===== config.mk =====
export PLATFORM = ihp-sg13g2
export DESIGN_NAME = load_store_unit_flat
export DESIGN_NICKNAME = d
export VERILOG_FILES = /design/src/rtl/load_store_unit_if.sv /design/src/rtl/load_store_unit.sv /design/src/flat_wrapper.sv
export SDC_FILE = /design/constraint.sdc
export NUM_CORES = 1
export LEC_CHECK = 0
export BUFFER_PORTS_ARGS = -buffer_cell sg13g2_buf_2
export CAP_MARGIN = 15
export CORE_MARGIN = 25
export CORE_UTILIZATION = 54
export DETAILED_ROUTE_END_ITERATION = 12
export GPL_ROUTABILITY_DRIVEN = 0
export PLACE_DENSITY = 0.8
export SYNTH_ARGS = -nofsm -noshare
export SYNTH_HDL_FRONTEND = slang
export SYNTH_SLANG_ARGS = --single-unit

===== constraint.sdc =====
create_clock -name clk -period 1.2 [get_ports clk]
set_input_delay 0.12 -clock clk [delete_from_list [all_inputs] [get_ports clk]]
set_output_delay 0.12 -clock clk [all_outputs]
set_load 0.01 [all_outputs]

===== src/rtl/load_store_unit_if.sv =====
// Request/response handshake and word-memory bus between the execute stage,
// the load/store unit and the word-addressed memory.
interface load_store_unit_if #(
  parameter int M = 16,
  parameter int N = 32
);
  logic         req_valid;
  logic         req_ready;
  logic         req_we;
  logic [1:0]   req_size;
  logic         req_signed;
  logic [M+1:0] req_addr;
  logic [N-1:0] req_wdata;

  logic         resp_valid;
  logic         resp_ready;
  logic [N-1:0] resp_rdata;
  logic         resp_err;

  logic [M-1:0] mem_address;
  logic         mem_wf;
  logic [N-1:0] mem_w;
  logic [N-1:0] mem_v;

  modport slave (
    input  req_valid, req_we, req_size, req_signed, req_addr, req_wdata,
    input  resp_ready, mem_v,
    output req_ready, resp_valid, resp_rdata, resp_err,
    output mem_address, mem_wf, mem_w
  );

  modport master (
    output req_valid, req_we, req_size, req_signed, req_addr, req_wdata,
    output resp_ready, mem_v,
    input  req_ready, resp_valid, resp_rdata, resp_err,
    input  mem_address, mem_wf, mem_w
  );
endinterface


===== src/rtl/load_store_unit.sv =====
// Byte-addressed load/store front end for a 32-bit word memory: aligned
// byte/half/word accesses, read-modify-write for sub-word stores.
module load_store_unit #(
  parameter int M       = 16,
  parameter int N       = 32,
  parameter int RD_WAIT = 1
) (
  input  logic             clk,
  input  logic             rst_n,
  load_store_unit_if.slave bus
);

  localparam logic [1:0] IDLE  = 2'd0;
  localparam logic [1:0] READ  = 2'd1;
  localparam logic [1:0] WRITE = 2'd2;
  localparam logic [1:0] RESP  = 2'd3;

  logic [1:0]   state;
  logic [2:0]   cnt;
  logic [M-1:0] mem_address;
  logic         mem_wf;
  logic [N-1:0] mem_w;
  logic         resp_valid;
  logic [N-1:0] resp_rdata;
  logic         resp_err;

  logic         we_p0;
  logic [1:0]   size_p0;
  logic         sgn_p0;
  logic [1:0]   off_p0;
  logic [N-1:0] wdata_p0;
  logic         bad;

  function automatic logic [N-1:0] extend_load(input logic [N-1:0] word,
                                               input logic [1:0]   size,
                                               input logic [1:0]   off,
                                               input logic         sgn);
    logic [N-1:0] sh;
    sh = word >> {off, 3'b000};
    case (size)
      2'd0:    return {{(N-8){sgn & sh[7]}}, sh[7:0]};
      2'd1:    return {{(N-16){sgn & sh[15]}}, sh[15:0]};
      default: return word;
    endcase
  endfunction

  function automatic logic [N-1:0] merge_lanes(input logic [N-1:0] word,
                                               input logic [N-1:0] wdata,
                                               input logic [1:0]   size,
                                               input logic [1:0]   off);
    logic [N-1:0] mask;
    logic [N-1:0] ins;
    mask = (size == 2'd0) ? {{(N-8){1'b0}}, 8'hff} : {{(N-16){1'b0}}, 16'hffff};
    mask = mask << {off, 3'b000};
    ins  = wdata << {off, 3'b000};
    return (word & ~mask) | (ins & mask);
  endfunction

  always_comb begin
    bad = 1'b0;
    case (bus.req_size)
      2'd1:    bad = bus.req_addr[0];
      2'd2:    bad = |bus.req_addr[1:0];
      2'd3:    bad = 1'b1;
      default: bad = 1'b0;
    endcase
  end

  assign bus.req_ready   = (state == IDLE);
  assign bus.mem_address = mem_address;
  assign bus.mem_wf      = mem_wf;
  assign bus.mem_w       = mem_w;
  assign bus.resp_valid  = resp_valid;
  assign bus.resp_rdata  = resp_rdata;
  assign bus.resp_err    = resp_err;

  // p0: request fields captured at accept, held for the whole transaction
  always_ff @(posedge clk) begin
    if (state == IDLE && bus.req_valid) begin
      we_p0    <= bus.req_we;
      size_p0  <= bus.req_size;
      sgn_p0   <= bus.req_signed;
      off_p0   <= bus.req_addr[1:0];
      wdata_p0 <= bus.req_wdata;
    end
  end

  always_ff @(posedge clk or negedge rst_n) begin
    if (!rst_n) begin
      state       <= IDLE;
      cnt         <= '0;
      mem_address <= '0;
      mem_wf      <= 1'b0;
      mem_w       <= '0;
      resp_valid  <= 1'b0;
      resp_rdata  <= '0;
      resp_err    <= 1'b0;
    end else begin
      case (state)
        IDLE: begin
          if (bus.req_valid) begin
            if (bad) begin
              state      <= RESP;
              resp_err   <= 1'b1;
              resp_rdata <= '0;
            end else begin
              mem_address <= bus.req_addr[M+1:2];
              if (bus.req_we && bus.req_size == 2'd2) begin
                state  <= WRITE;
                mem_wf <= 1'b1;
                mem_w  <= bus.req_wdata;
              end else begin
                state <= READ;
                cnt   <= 3'(RD_WAIT - 1);
              end
            end
          end
        end
        READ: begin
          if (cnt == '0) begin
            if (we_p0) begin
              state  <= WRITE;
              mem_wf <= 1'b1;
              mem_w  <= merge_lanes(bus.mem_v, wdata_p0, size_p0, off_p0);
            end else begin
              state      <= RESP;
              resp_rdata <= extend_load(bus.mem_v, size_p0, off_p0, sgn_p0);
            end
          end else begin
            cnt <= cnt - 3'd1;
          end
        end
        WRITE: begin
          mem_wf     <= 1'b0;
          resp_rdata <= '0;
          state      <= RESP;
        end
        default: begin
          // First RESP cycle raises valid; data/err were loaded on entry.
          if (!resp_valid) begin
            resp_valid <= 1'b1;
          end else if (bus.resp_ready) begin
            resp_valid <= 1'b0;
            resp_rdata <= '0;
            resp_err   <= 1'b0;
            state      <= IDLE;
          end
        end
      endcase
    end
  end

endmodule


===== src/flat_wrapper.sv =====
// flat-port wrapper written by rule: the top's interface ports become plain ports
module load_store_unit_flat 
#(
  parameter int M       = 16,
  parameter int N       = 32,
  parameter int RD_WAIT = 1
)
  (clk, rst_n, bus_req_valid, bus_req_we, bus_req_size, bus_req_signed, bus_req_addr, bus_req_wdata, bus_resp_ready, bus_mem_v, bus_req_ready, bus_resp_valid, bus_resp_rdata, bus_resp_err, bus_mem_address, bus_mem_wf, bus_mem_w);
  load_store_unit_if #(.M(M), .N(N)) bus_i ();
  input  logic clk;
  input  logic rst_n;
  input wire logic [$bits(bus_i.req_valid)-1:0] bus_req_valid;
  input wire logic [$bits(bus_i.req_we)-1:0] bus_req_we;
  input wire logic [$bits(bus_i.req_size)-1:0] bus_req_size;
  input wire logic [$bits(bus_i.req_signed)-1:0] bus_req_signed;
  input wire logic [$bits(bus_i.req_addr)-1:0] bus_req_addr;
  input wire logic [$bits(bus_i.req_wdata)-1:0] bus_req_wdata;
  input wire logic [$bits(bus_i.resp_ready)-1:0] bus_resp_ready;
  input wire logic [$bits(bus_i.mem_v)-1:0] bus_mem_v;
  output wire logic [$bits(bus_i.req_ready)-1:0] bus_req_ready;
  output wire logic [$bits(bus_i.resp_valid)-1:0] bus_resp_valid;
  output wire logic [$bits(bus_i.resp_rdata)-1:0] bus_resp_rdata;
  output wire logic [$bits(bus_i.resp_err)-1:0] bus_resp_err;
  output wire logic [$bits(bus_i.mem_address)-1:0] bus_mem_address;
  output wire logic [$bits(bus_i.mem_wf)-1:0] bus_mem_wf;
  output wire logic [$bits(bus_i.mem_w)-1:0] bus_mem_w;
  assign bus_i.req_valid = bus_req_valid;
  assign bus_i.req_we = bus_req_we;
  assign bus_i.req_size = bus_req_size;
  assign bus_i.req_signed = bus_req_signed;
  assign bus_i.req_addr = bus_req_addr;
  assign bus_i.req_wdata = bus_req_wdata;
  assign bus_i.resp_ready = bus_resp_ready;
  assign bus_i.mem_v = bus_mem_v;
  assign bus_req_ready = bus_i.req_ready;
  assign bus_resp_valid = bus_i.resp_valid;
  assign bus_resp_rdata = bus_i.resp_rdata;
  assign bus_resp_err = bus_i.resp_err;
  assign bus_mem_address = bus_i.mem_address;
  assign bus_mem_wf = bus_i.mem_wf;
  assign bus_mem_w = bus_i.mem_w;
  load_store_unit #(.M(M), .N(N), .RD_WAIT(RD_WAIT)) u_core (.clk(clk), .rst_n(rst_n), .bus(bus_i));
endmodule

==> impl_metrics.json, run 1 <==
{
  "antenna_found_initial": 0,
  "area_delta_synth_final_pct": 28.4,
  "critPathMaxStageDelay_ns": 0.21,
  "yosysWarnings": 1,
  "synth_area_leaders": "dfrbpq_1 (49%), mux2_1 (9.9%), o21ai_1 (7.4%), nand2_1 (5.4%), a21oi_1 (4.8%)",
  "io_buffers": 173,
  "setup_violations": 0,
  "drt-total-wl_um": 28500,
  "ir_drop_mv": 13.6,
  "htree_levels": 4,
  "io_pins": 174,
  "avgSynthCellArea_um2": 17.5,
  "filler_cell_count": 892,
  "tapCellCount": 0,
  "synth_area_leader_cell": "dfrbpq_1",
  "grt_max_degree": 17,
  "yosys.area_share.simple_pct": 10.8,
  "synth_comb_area_leader": "compound AO/OA/AOI/OAI gates",
  "layout_min_cycle_time_ns": 1.18,
  "synth_xor_area_share_pct": 0,
  "synth-seq-cells": 110,
  "cp.required_ns": 1.38,
  "whs_path_depth": 2,
  "synth_cells": 628,
  "synthMuxAreaShare_pct": 10.6,
  "drt_iter0_drc": 428,
  "clk_path_buf_depth": 2,
  "final_net_count": 1003,
  "p_int_mw": 12.2,
  "clock-sinks": 110,
  "core_mm2": 0.0199,
  "globalRoute.totalOverflow": 0,
  "fin_skew_ns": 0.00582,
  "p_leak_nw": 479,
  "synth.lib_cells_used.distinct": 34,
  "cts_tree": "done",
  "swShare_pct": 30.1,
  "netlist.area_leader.share_pct": 49.0,
  "critical_path.max_fanout": 8,
  "dp_slack_ns": -0.0445,
  "start_kind": "register",
  "cp_cell_sequence": "nand3b_1 > o21ai_1 > nand3_1 > buf_4 > buf_1 > a221oi_1 > a21o_1",
  "hold_slack_ns": 0.0207,
  "clk_root_buffer_cell": "buf_8",
  "hpwl_um": 23300,
  "power_density_mw_per_mm2": 1240,
  "synth_compound_area_share_pct": 20.4,
  "clock_latency_ns": 0.30,
  "netlist_area_mm2": 0.0110,
  "period_share_pct": 98.7,
  "antenna_cells": 0,
  "path_clk_slew_ns": 0.03,
  "worstMarginPinSlew_ns": 0.247,
  "first_pass_iters": 5,
  "path_class": "register to register",
  "dpl.cell_count": 868,
  "synth_common_cells": "dfrbpq_1 (110), o21ai_1 (90), nand2_1 (82), mux2_1 (60), a21oi_1 (58)",
  "grt_use_total_pct": 10.1,
  "metal3_length_um": 12500,
  "grt_pass1_vias": 5753,
  "vias_per_cell": 6.32,
  "cts_buffers": 17,
  "yosysMostFrequentCell": "dfrbpq_1",
  "yosysSeqAreaShare_pct": 49.0,
  "wl_per_cell_um": 31.2,
  "min_path_type": "input port to register",
  "final_cells": 913,
  "max_freq_mhz": 845,
  "slew_viol_final": 0,
  "status": "finished with violations",
  "clockPowerShare_pct": 17.3,
  "max_cap_violations": 0,
  "metal2_length_um": 14700,
  "multi_input_area_mm2": 0.00461,
  "dieArea_mm2": 0.0371,
  "critPathArrivalTime_ns": 1.36,
  "setup_slack_ns": 0.0160,
  "rows": 37,
  "ant_nets": 0,
  "wl_metal4_um": 1250,
  "ff2ff_path_depth": 7,
  "start_util_pct": 55.3,
  "num_vias": 5772,
  "die_width_um": 193,
  "hold_viol_final": 0,
  "slew_headroom_pct": 90.2,
  "detail_route.drc_violations": 0,
  "p_switching_mw": 5.26,
  "rsz0062_at_grt": "true",
  "die_h_um": 193,
  "finalSetupTns_ns": 0,
  "ys.flop_type": "dfrbpq_1",
  "post-route-util_pct": 71.0,
  "pwr-share-seq_pct": 45.1,
  "seq_area_mm2": 0.00540,
  "drv_fanout": 1,
  "critPathSlowestCell": "dfrbpq_2",
  "final_layout_size_suffix_gt1_share_pct": 30.6,
  "violations": "max-fanout violations",
  "critPathCaptureType": "register",
  "pwr-share-comb_pct": 37.6,
  "grt_pass1_wl_um": 41900
}
## layer usage
layer | up-vias | share of wire, % | GRT usage, %
Metal2 | 2687 | 52 | 25.6
Metal5 | - | 0.12 | 0
Metal4 | 8 | 4.4 | 0.121
Metal1 | 2832 | - | -
Metal3 | 245 | 44 | 15.8
## layout make-up
| cell class | count | area share (%) |
|---|---|---|
| repair buffers | 300 | 21.1 |
| clock inverters | 2 | 0.0771 |
| flip-flops and latches | 110 | 38.2 |
| clock buffers | 17 | 5.31 |
| inverters | 37 | 1.47 |
| multi-input cells | 425 | 32.7 |
| tie cells | 22 | 1.13 |
## critical path: cells and delay by family (launching register included)
family / cells / cell delay (ns)
and+or+nand+nor: 2 / 0.25
buffers and inverters: 2 / 0.24
DFF: 1 / 0.21
AOI/OAI and AO/OA: 3 / 0.38
## through the flow
stage | area [um2] | power (mW)
after global placement | 12900 | 13.9
final | 14100 | 17.5
after detailed placement | 12900 | 14.1
after global routing | 14100 | 18.3
after CTS | 13800 | 17.3
after floorplan | 11100 | 12.0
## final timing paths
path / startpoint / end / slack (ns)
worst max-delay path: u_core.state[0] / u_core.bus.mem_w[19] / 0.02
worst min-delay path: bus_req_addr[5] / u_core.bus.mem_address[3] / 0.02
worst max register to register: u_core.state[0] / u_core.bus.mem_w[19] / 0.02
worst min register to register: u_core.bus.resp_rdata[3] / u_core.bus.resp_rdata[3] / 0.29
max in group asynchronous: rst_n / u_core.bus.mem_address[0] / 0.68
min in group asynchronous: rst_n / u_core.bus.resp_rdata[5] / 0.08
## logic make-up after synthesis
kind of cell,Yosys count
compound gates,219
other cells,1
simple gates,144
mux,62
buf+inv,92
flops,110
## repair_timing
action                                  in CTS  in global routing
hold buffers                                 7                 14
gates resized for setup                      4                 20
setup buffers                                0                  5
endpoints found under the setup margin      24                 33
pin swaps                                    0                  4
endpoints found under the hold margin        7                 15
## layout by cell type, fill, tap and decap left out, types with 5 or more instances in the layout
master / count
dlygate4sd3_1: 21
inv_1: 36
dfrbpq_2: 5
buf_2: 199
tiehi: 22
o21ai_1: 90
a21oi_1: 58
nor3_1: 5
nor2_1: 15
buf_4: 12
nand2b_1: 5
buf_16: 16
a221oi_1: 10
a21oi_2: 21
mux2_1: 60
nor2b_1: 11
buf_1: 58
buf_8: 11
a22oi_1: 32
nand2_1: 80
dfrbpq_1: 105
a21o_1: 8
## power by group through the flow
stage          clock (mW)  sequential [mW]  combinational, mW
3_5_place_dp            0             7.88               6.25
3_3_place_gp            0             7.83               6.06
5_1_grt              3.20             8.00               7.12
2_1_floorplan           0             7.88               4.13
6_report             3.03             7.87               6.57
4_1_cts              3.07             7.85               6.33
## sequential cells by signal, indices dropped and copies added (netlist names), 2 cells and up
register	cells
u_core.size_p0	2
u_core.state	2
u_core.cnt	3
u_core.bus.resp_rdata	32
u_core.wdata_p0	16
u_core.off_p0	2
u_core.bus.mem_address	16
u_core.bus.mem_w	32
(Power assumes the default switching activity.)
==> inputs of run 2 (changes only) <==
ABC_AREA = 1   (was not set)
CORE_UTILIZATION = 55   (was 54)
PLACE_DENSITY = 0.79   (was 0.8)
==> run 2 against run 1 <==
  * The run ends with max-fanout violations, negative setup slack unresolved
  * Sequential power up 7.9%
  * Clock power up 84%
  * Synthesized cell count up 37%
  * Total power up 30%
  * Cell count up 36%
  * Critical path depth up 2
  * Sequential share of layout area down 4.5 points
  * Flip-flop and latch count up 8
  * Clock skew up 0.0098 ns
  * Core utilization up 7.2 points
  * First-iteration DRC count up 0.93%
  * Non-clock buffer count up 42
  * Critical path type unchanged
  * Largest power group is now combinational logic
==> impl_metrics.json, run 2 <==
{
  "max_freq_mhz": 804,
  "first_pass_iters": 5,
  "avgSynthCellArea_um2": 14.3,
  "grt_pass1_vias": 6977,
  "netlist_area_mm2": 0.0123,
  "area_delta_synth_final_pct": 39.7,
  "ant_nets": 0,
  "wl_metal4_um": 2280,
  "dpl.cell_count": 1120,
  "max_cap_violations": 0,
  "whs_path_depth": 5,
  "slew_headroom_pct": 90.9,
  "mostFrequentLayoutCells": "nand2_1 (301), buf_2 (203), dfrbpq_1 (113)",
  "slew_viol_final": 0,
  "wl_per_cell_um": 28.3,
  "cts_buffers": 49,
  "hold_slack_ns": 0.0284,
  "p_leak_nw": 460,
  "r2r_slack_ns": -0.04,
  "drt-total-wl_um": 35100,
  "violations": "max-fanout violations, negative setup slack",
  "ir_drop_mv": 45.5,
  "r2r_start": "u_core.cnt[1]",
  "tapCellCount": 0,
  "final_net_count": 1321,
  "fin_skew_ns": 0.0156,
  "ff2ff_path_depth": 9,
  "dpl_cell_area_mm2": 0.0143,
  "globalRoute.totalOverflow": 0,
  "hpwl_um": 25600,
  "antenna_cells": 0,
  "path_class": "register to register",
  "layout_commonest_cell": "nand2_1",
  "final_cells": 1239,
  "power_density_mw_per_mm2": 1330,
  "setup_slack_ns": -0.0440,
  "metal3_length_um": 14800,
  "htree_levels": 5,
  "antenna_found_initial": 0,
  "crit_path_start": "u_core.cnt[1]",
  "status": "finished with violations",
  "cp.required_ns": 1.45,
  "detail_route.drc_violations": 0,
  "path_clk_slew_ns": 0.02,
  "critical_path.max_fanout": 8,
  "min_path_type": "input port to register",
  "worstMarginPinSlew_ns": 0.228,
  "cts_tree": "done",
  "grt_pass1_wl_um": 49800,
  "yosysWarnings": 1,
  "clock-sinks": 118,
  "hold_viol_final": 0,
  "netlist.area_leader.share_pct": 47.1,
  "ys.flop_type": "dfrbpq_1",
  "dieArea_mm2": 0.0398,
  "synth_area_leaders": "dfrbpq_1 (47%), nand2_1 (20%), mux2_1 (4.6%), o21ai_1 (3.8%), nand3_1 (3.7%)",
  "fin_area_mm2": 0.0172,
  "clock_latency_ns": 0.38,
  "drt_iter0_drc": 432,
  "rsz0062_at_grt": "true",
  "critPathArrivalTime_ns": 1.50,
  "metal2_length_um": 17900,
  "die_h_um": 199,
  "finalSetupTns_ns": -0.290,
  "yosysMostFrequentCell": "nand2_1",
  "dp_slack_ns": -0.0341,
  "setup_violations": 14,
  "start_util_pct": 56.0,
  "synth_common_cells": "nand2_1 (336), dfrbpq_1 (118), nor2_1 (55), inv_1 (52), o21ai_1 (52)",
  "io_pins": 174,
  "final_layout_size_suffix_gt1_share_pct": 29.2,
  "synth.lib_cells_used.distinct": 27,
  "hold_path_end": "u_core.bus.resp_rdata[2]",
  "core_mm2": 0.0219,
  "drv_fanout": 1,
  "grt_use_total_pct": 11.3,
  "vias_per_cell": 5.71,
  "die_width_um": 199,
  "hold_path_startpoint": "bus_mem_v[2]",
  "clk_root_buffer_cell": "buf_8",
  "synth_area_leader_cell": "dfrbpq_1",
  "io_buffers": 173,
  "period_share_pct": 104,
  "layout_min_cycle_time_ns": 1.24,
  "critPathCaptureType": "register",
  "top_regs": "u_core.bus.mem_w (32), u_core.bus.resp_rdata (32), u_core.wdata_p0 (24)",
  "grt_max_degree": 17,
  "r2r_end": "u_core.bus.resp_rdata[0]",
  "num_vias": 7080,
  "start_kind": "register",
  "rows": 39,
  "synth-seq-cells": 118,
  "yosysSeqAreaShare_pct": 47.1,
  "synth_cells": 858,
  "clk_path_buf_depth": 3
}
[run 2: cell families after synthesis]
group | Yosys count | share of synthesized area [%]
mux | 31 | 4.58
flops | 118 | 47.1
compound gates | 116 | 9.01
simple gates | 480 | 30.1
buf+inv | 112 | 9.15
other cells | 1 | 0.0591
[run 2: what timing repair did]
item / 4_1_cts / 5_1_grt
resized for setup: 1 / 83
hold buffers: 47 / 2
setup endpoints to repair: 13 / 98
pin swaps: 0 / 22
endpoints found under the hold margin: 47 / 3
setup buffers: 2 / 9
[run 2: critical path: stages, from the launching register on]
cell	delay, ns
dfrbpq_1	0.19
nor2_2	0.09
nand2_2	0.07
nand2_2	0.07
nand3_1	0.16
nor3_2	0.18
buf_8	0.13
buf_1	0.10
nand3_1	0.08
nand2_1	0.04
[run 2: worst max-delay path by stage]
stage                                 to  slack, ns  cells after the start
2_1_floorplan   u_core.bus.resp_rdata[0]       0.15                     10
6_report        u_core.bus.resp_rdata[0]      -0.04                      9
4_1_cts        u_core.bus.resp_rdata[30]      0.002                      9
5_1_grt        u_core.bus.resp_rdata[26]      -0.13                      9
3_3_place_gp   u_core.bus.mem_address[7]       0.02                      6
3_5_place_dp   u_core.bus.resp_rdata[31]      -0.03                      9
[run 2: final cells by class]
cell class | count | area [um2]
inverter | 63 | 388
multi-input combinational | 627 | 5530
sequential | 118 | 5790
tie | 30 | 218
clock inverter | 10 | 54.4
fill | 906 | 4780
clock buffer | 49 | 1500
timing repair buffer | 342 | 3670
[run 2: metal layers]
metal	vias up	share of wire (%)	track usage [%]
Metal3	298	42	17.5
Metal1	3558	-	-
Metal2	3222	51	28.2
Metal5	-	0.080	0
Metal4	2	6.5	0.820
[run 2: metrics by stage]
step,util (%),total power [mW]
2_1_floorplan,-,13.4
3_3_place_gp,65.3,15.8
3_5_place_dp,65.3,15.9
4_1_cts,76.0,21.7
5_1_grt,78.2,23.9
6_report,78.2,22.7
[run 2: where the power goes]
part / switching (mW) / internal [mW] / total [mW]
sequential: 0.751 / 7.74 / 8.49
combinational: 4.83 / 3.82 / 8.65
clock: 1.62 / 3.97 / 5.59
==> inputs of run 3 (changes only) <==
GPL_TIMING_DRIVEN = 0   (was not set)
==> run 3 against run 2 <==
  * The run still ends with max-fanout violations, negative setup slack unresolved
  * Routed wire length grew 23%
  * Worst setup slack lost 0.15 ns
  * Global-route usage grew 1.8 points
  * Die area is the same
  * First-iteration DRC count grew 56%
  * Total power grew 18%
  * Flip-flop and latch count is the same
  * Final area grew 11%
  * Cell count grew 4.8%
  * Sequential share of layout area shrank 3.3 points
  * Critical endpoint is now u_core.bus.resp_rdata[30]
  * Highest routed layer unchanged
==> impl_metrics.json, run 3 (synthesis gave the netlist of run 2 again) <==
{
  "critPathMaxStageDelay_ns": 0.20,
  "area_delta_synth_final_pct": 55.0,
  "htree_levels": 5,
  "path_class": "register to register",
  "drt_iter0_drc": 672,
  "hold_viol_final": 0,
  "violations": "max-fanout violations, negative setup slack",
  "critPathCaptureType": "register",
  "globalRoute.totalOverflow": 0,
  "wl_per_cell_um": 33.3,
  "grt_use_total_pct": 13.1,
  "tapCellCount": 0,
  "antenna_cells": 0,
  "layout_min_cycle_time_ns": 1.39,
  "cp_common_cell": "buf_16",
  "crit_family": "simple AND/OR/NAND/NOR gates",
  "slew_viol_final": 0,
  "setup_violations": 65,
  "rows": 39,
  "critPathSlowestCell": "dfrbpq_2",
  "max_freq_mhz": 717,
  "drv_fanout": 1,
  "hpwl_um": 27800,
  "drt-total-wl_um": 43200,
  "min_path_type": "input port to register",
  "power_density_mw_per_mm2": 1410,
  "die_h_um": 199,
  "cp.required_ns": 1.45,
  "slew_headroom_pct": 90.3,
  "fin_skew_ns": 0.00647,
  "period_share_pct": 116,
  "cts_tree": "done",
  "start_kind": "register",
  "start_util_pct": 56.0,
  "cp_cell_sequence": "nor2_2 > nand2_2 > nand2_2 > nand3_1 > buf_2 > nand2b_2 > buf_8 > buf_16 > buf_16 > buf_16 > buf_16 > nand2_2 > nand2_1",
  "cts_buffers": 49,
  "power_mw": 26.7,
  "vias_per_cell": 6.24,
  "ir_drop_mv": 21.1,
  "clk_root_buffer_cell": "buf_8",
  "io_buffers": 173,
  "layout_commonest_cell": "nand2_1",
  "p_leak_nw": 406,
  "clock-sinks": 118,
  "die_width_um": 199,
  "clock_latency_ns": 0.37,
  "antenna_found_initial": 0,
  "crit_buf_inv": 6,
  "status": "finished with violations",
  "dieArea_mm2": 0.0398,
  "grt_pass1_wl_um": 57200,
  "path_clk_slew_ns": 0.03,
  "final_net_count": 1381,
  "detail_route.drc_violations": 0,
  "dp_slack_ns": -0.771,
  "setup_slack_ns": -0.194,
  "first_pass_iters": 4,
  "num_vias": 8110,
  "core_mm2": 0.0219,
  "critPathArrivalTime_ns": 1.65,
  "grt_max_degree": 17,
  "clk_path_buf_depth": 3,
  "max_cap_violations": 0,
  "final_layout_size_suffix_gt1_share_pct": 35.0,
  "worstMarginPinSlew_ns": 0.244,
  "ant_nets": 0,
  "mostFrequentLayoutCells": "nand2_1 (256), buf_2 (194), dfrbpq_1 (111)",
  "grt_pass1_vias": 7573,
  "rsz0062_at_grt": "true",
  "dpl.cell_count": 1123,
  "top_regs": "u_core.bus.mem_w (32), u_core.bus.resp_rdata (32), u_core.wdata_p0 (24)",
  "critical_path.max_fanout": 8,
  "io_pins": 174,
  "final_cells": 1299
}
==> run 3: layout make-up <==
type	count	area [um2]
Buffer	44	884
Clock buffer	49	1500
Clock inverter	10	54.4
Fill cell	688	2910
Inverter	63	430
Multi-Input combinational cell	627	5740
Sequential cell	118	5790
Tie cell	30	218
Timing Repair Buffer	358	4410
==> run 3: worst paths after layout <==
path,from,endpoint,slack (ns),cells after the start
min reg2reg,u_core.bus.resp_rdata[23],u_core.bus.resp_rdata[23],0.29,2
min,bus_req_wdata[31],u_core.bus.mem_w[31],0.02,5
max,u_core.cnt[0],u_core.bus.resp_rdata[30],-0.19,13
min in group asynchronous,rst_n,u_core.bus.mem_w[13],0.35,3
max reg2reg,u_core.cnt[0],u_core.bus.resp_rdata[30],-0.19,13
max in group asynchronous,rst_n,u_core.bus.resp_rdata[23],0.21,5
==> run 3: through the flow <==
stage                     setup TNS (ns)  hold slack (ns)  area (um2)  util [%]
after floorplan                        0            0.217       12500         -
after global placement            -21.23            0.269       14100      64.1
after detailed placement          -39.58            0.276       14500      66.2
after CTS                          -2.12         0.000809       17900      81.7
after global routing              -11.60          0.00957       19000      86.7
final                              -8.24           0.0244       19000      86.7
==> run 3: repair_timing <==
action,4_1_cts,5_1_grt
setup buffers,43,37
endpoints found under the setup margin,101,96
pin swaps,24,40
resized for setup,147,135
hold buffers,48,0
hold endpoints to repair,49,0
==> run 3: routing by layer <==
metal,track usage [%],vias to the layer above,routed length (um)
Metal5,0,-,91
Metal4,1.15,4,5000
Metal3,19.5,585,17200
Metal2,33.3,3843,20900
Metal1,-,3678,-
==> run 3: power by group <==
group | total, mW | switching (mW) | internal [mW]
combinational | 12.6 | 6.36 | 6.29
clock | 5.58 | 1.60 | 3.97
sequential | 8.52 | 0.778 | 7.75
==> run 3: worst reg2reg max path, delay by kind of cell (launching register included) <==
family | cells | stage delay [ns]
and+or+nand+nor | 7 | 0.56
buffers and inverters | 6 | 0.51
DFF | 1 | 0.20
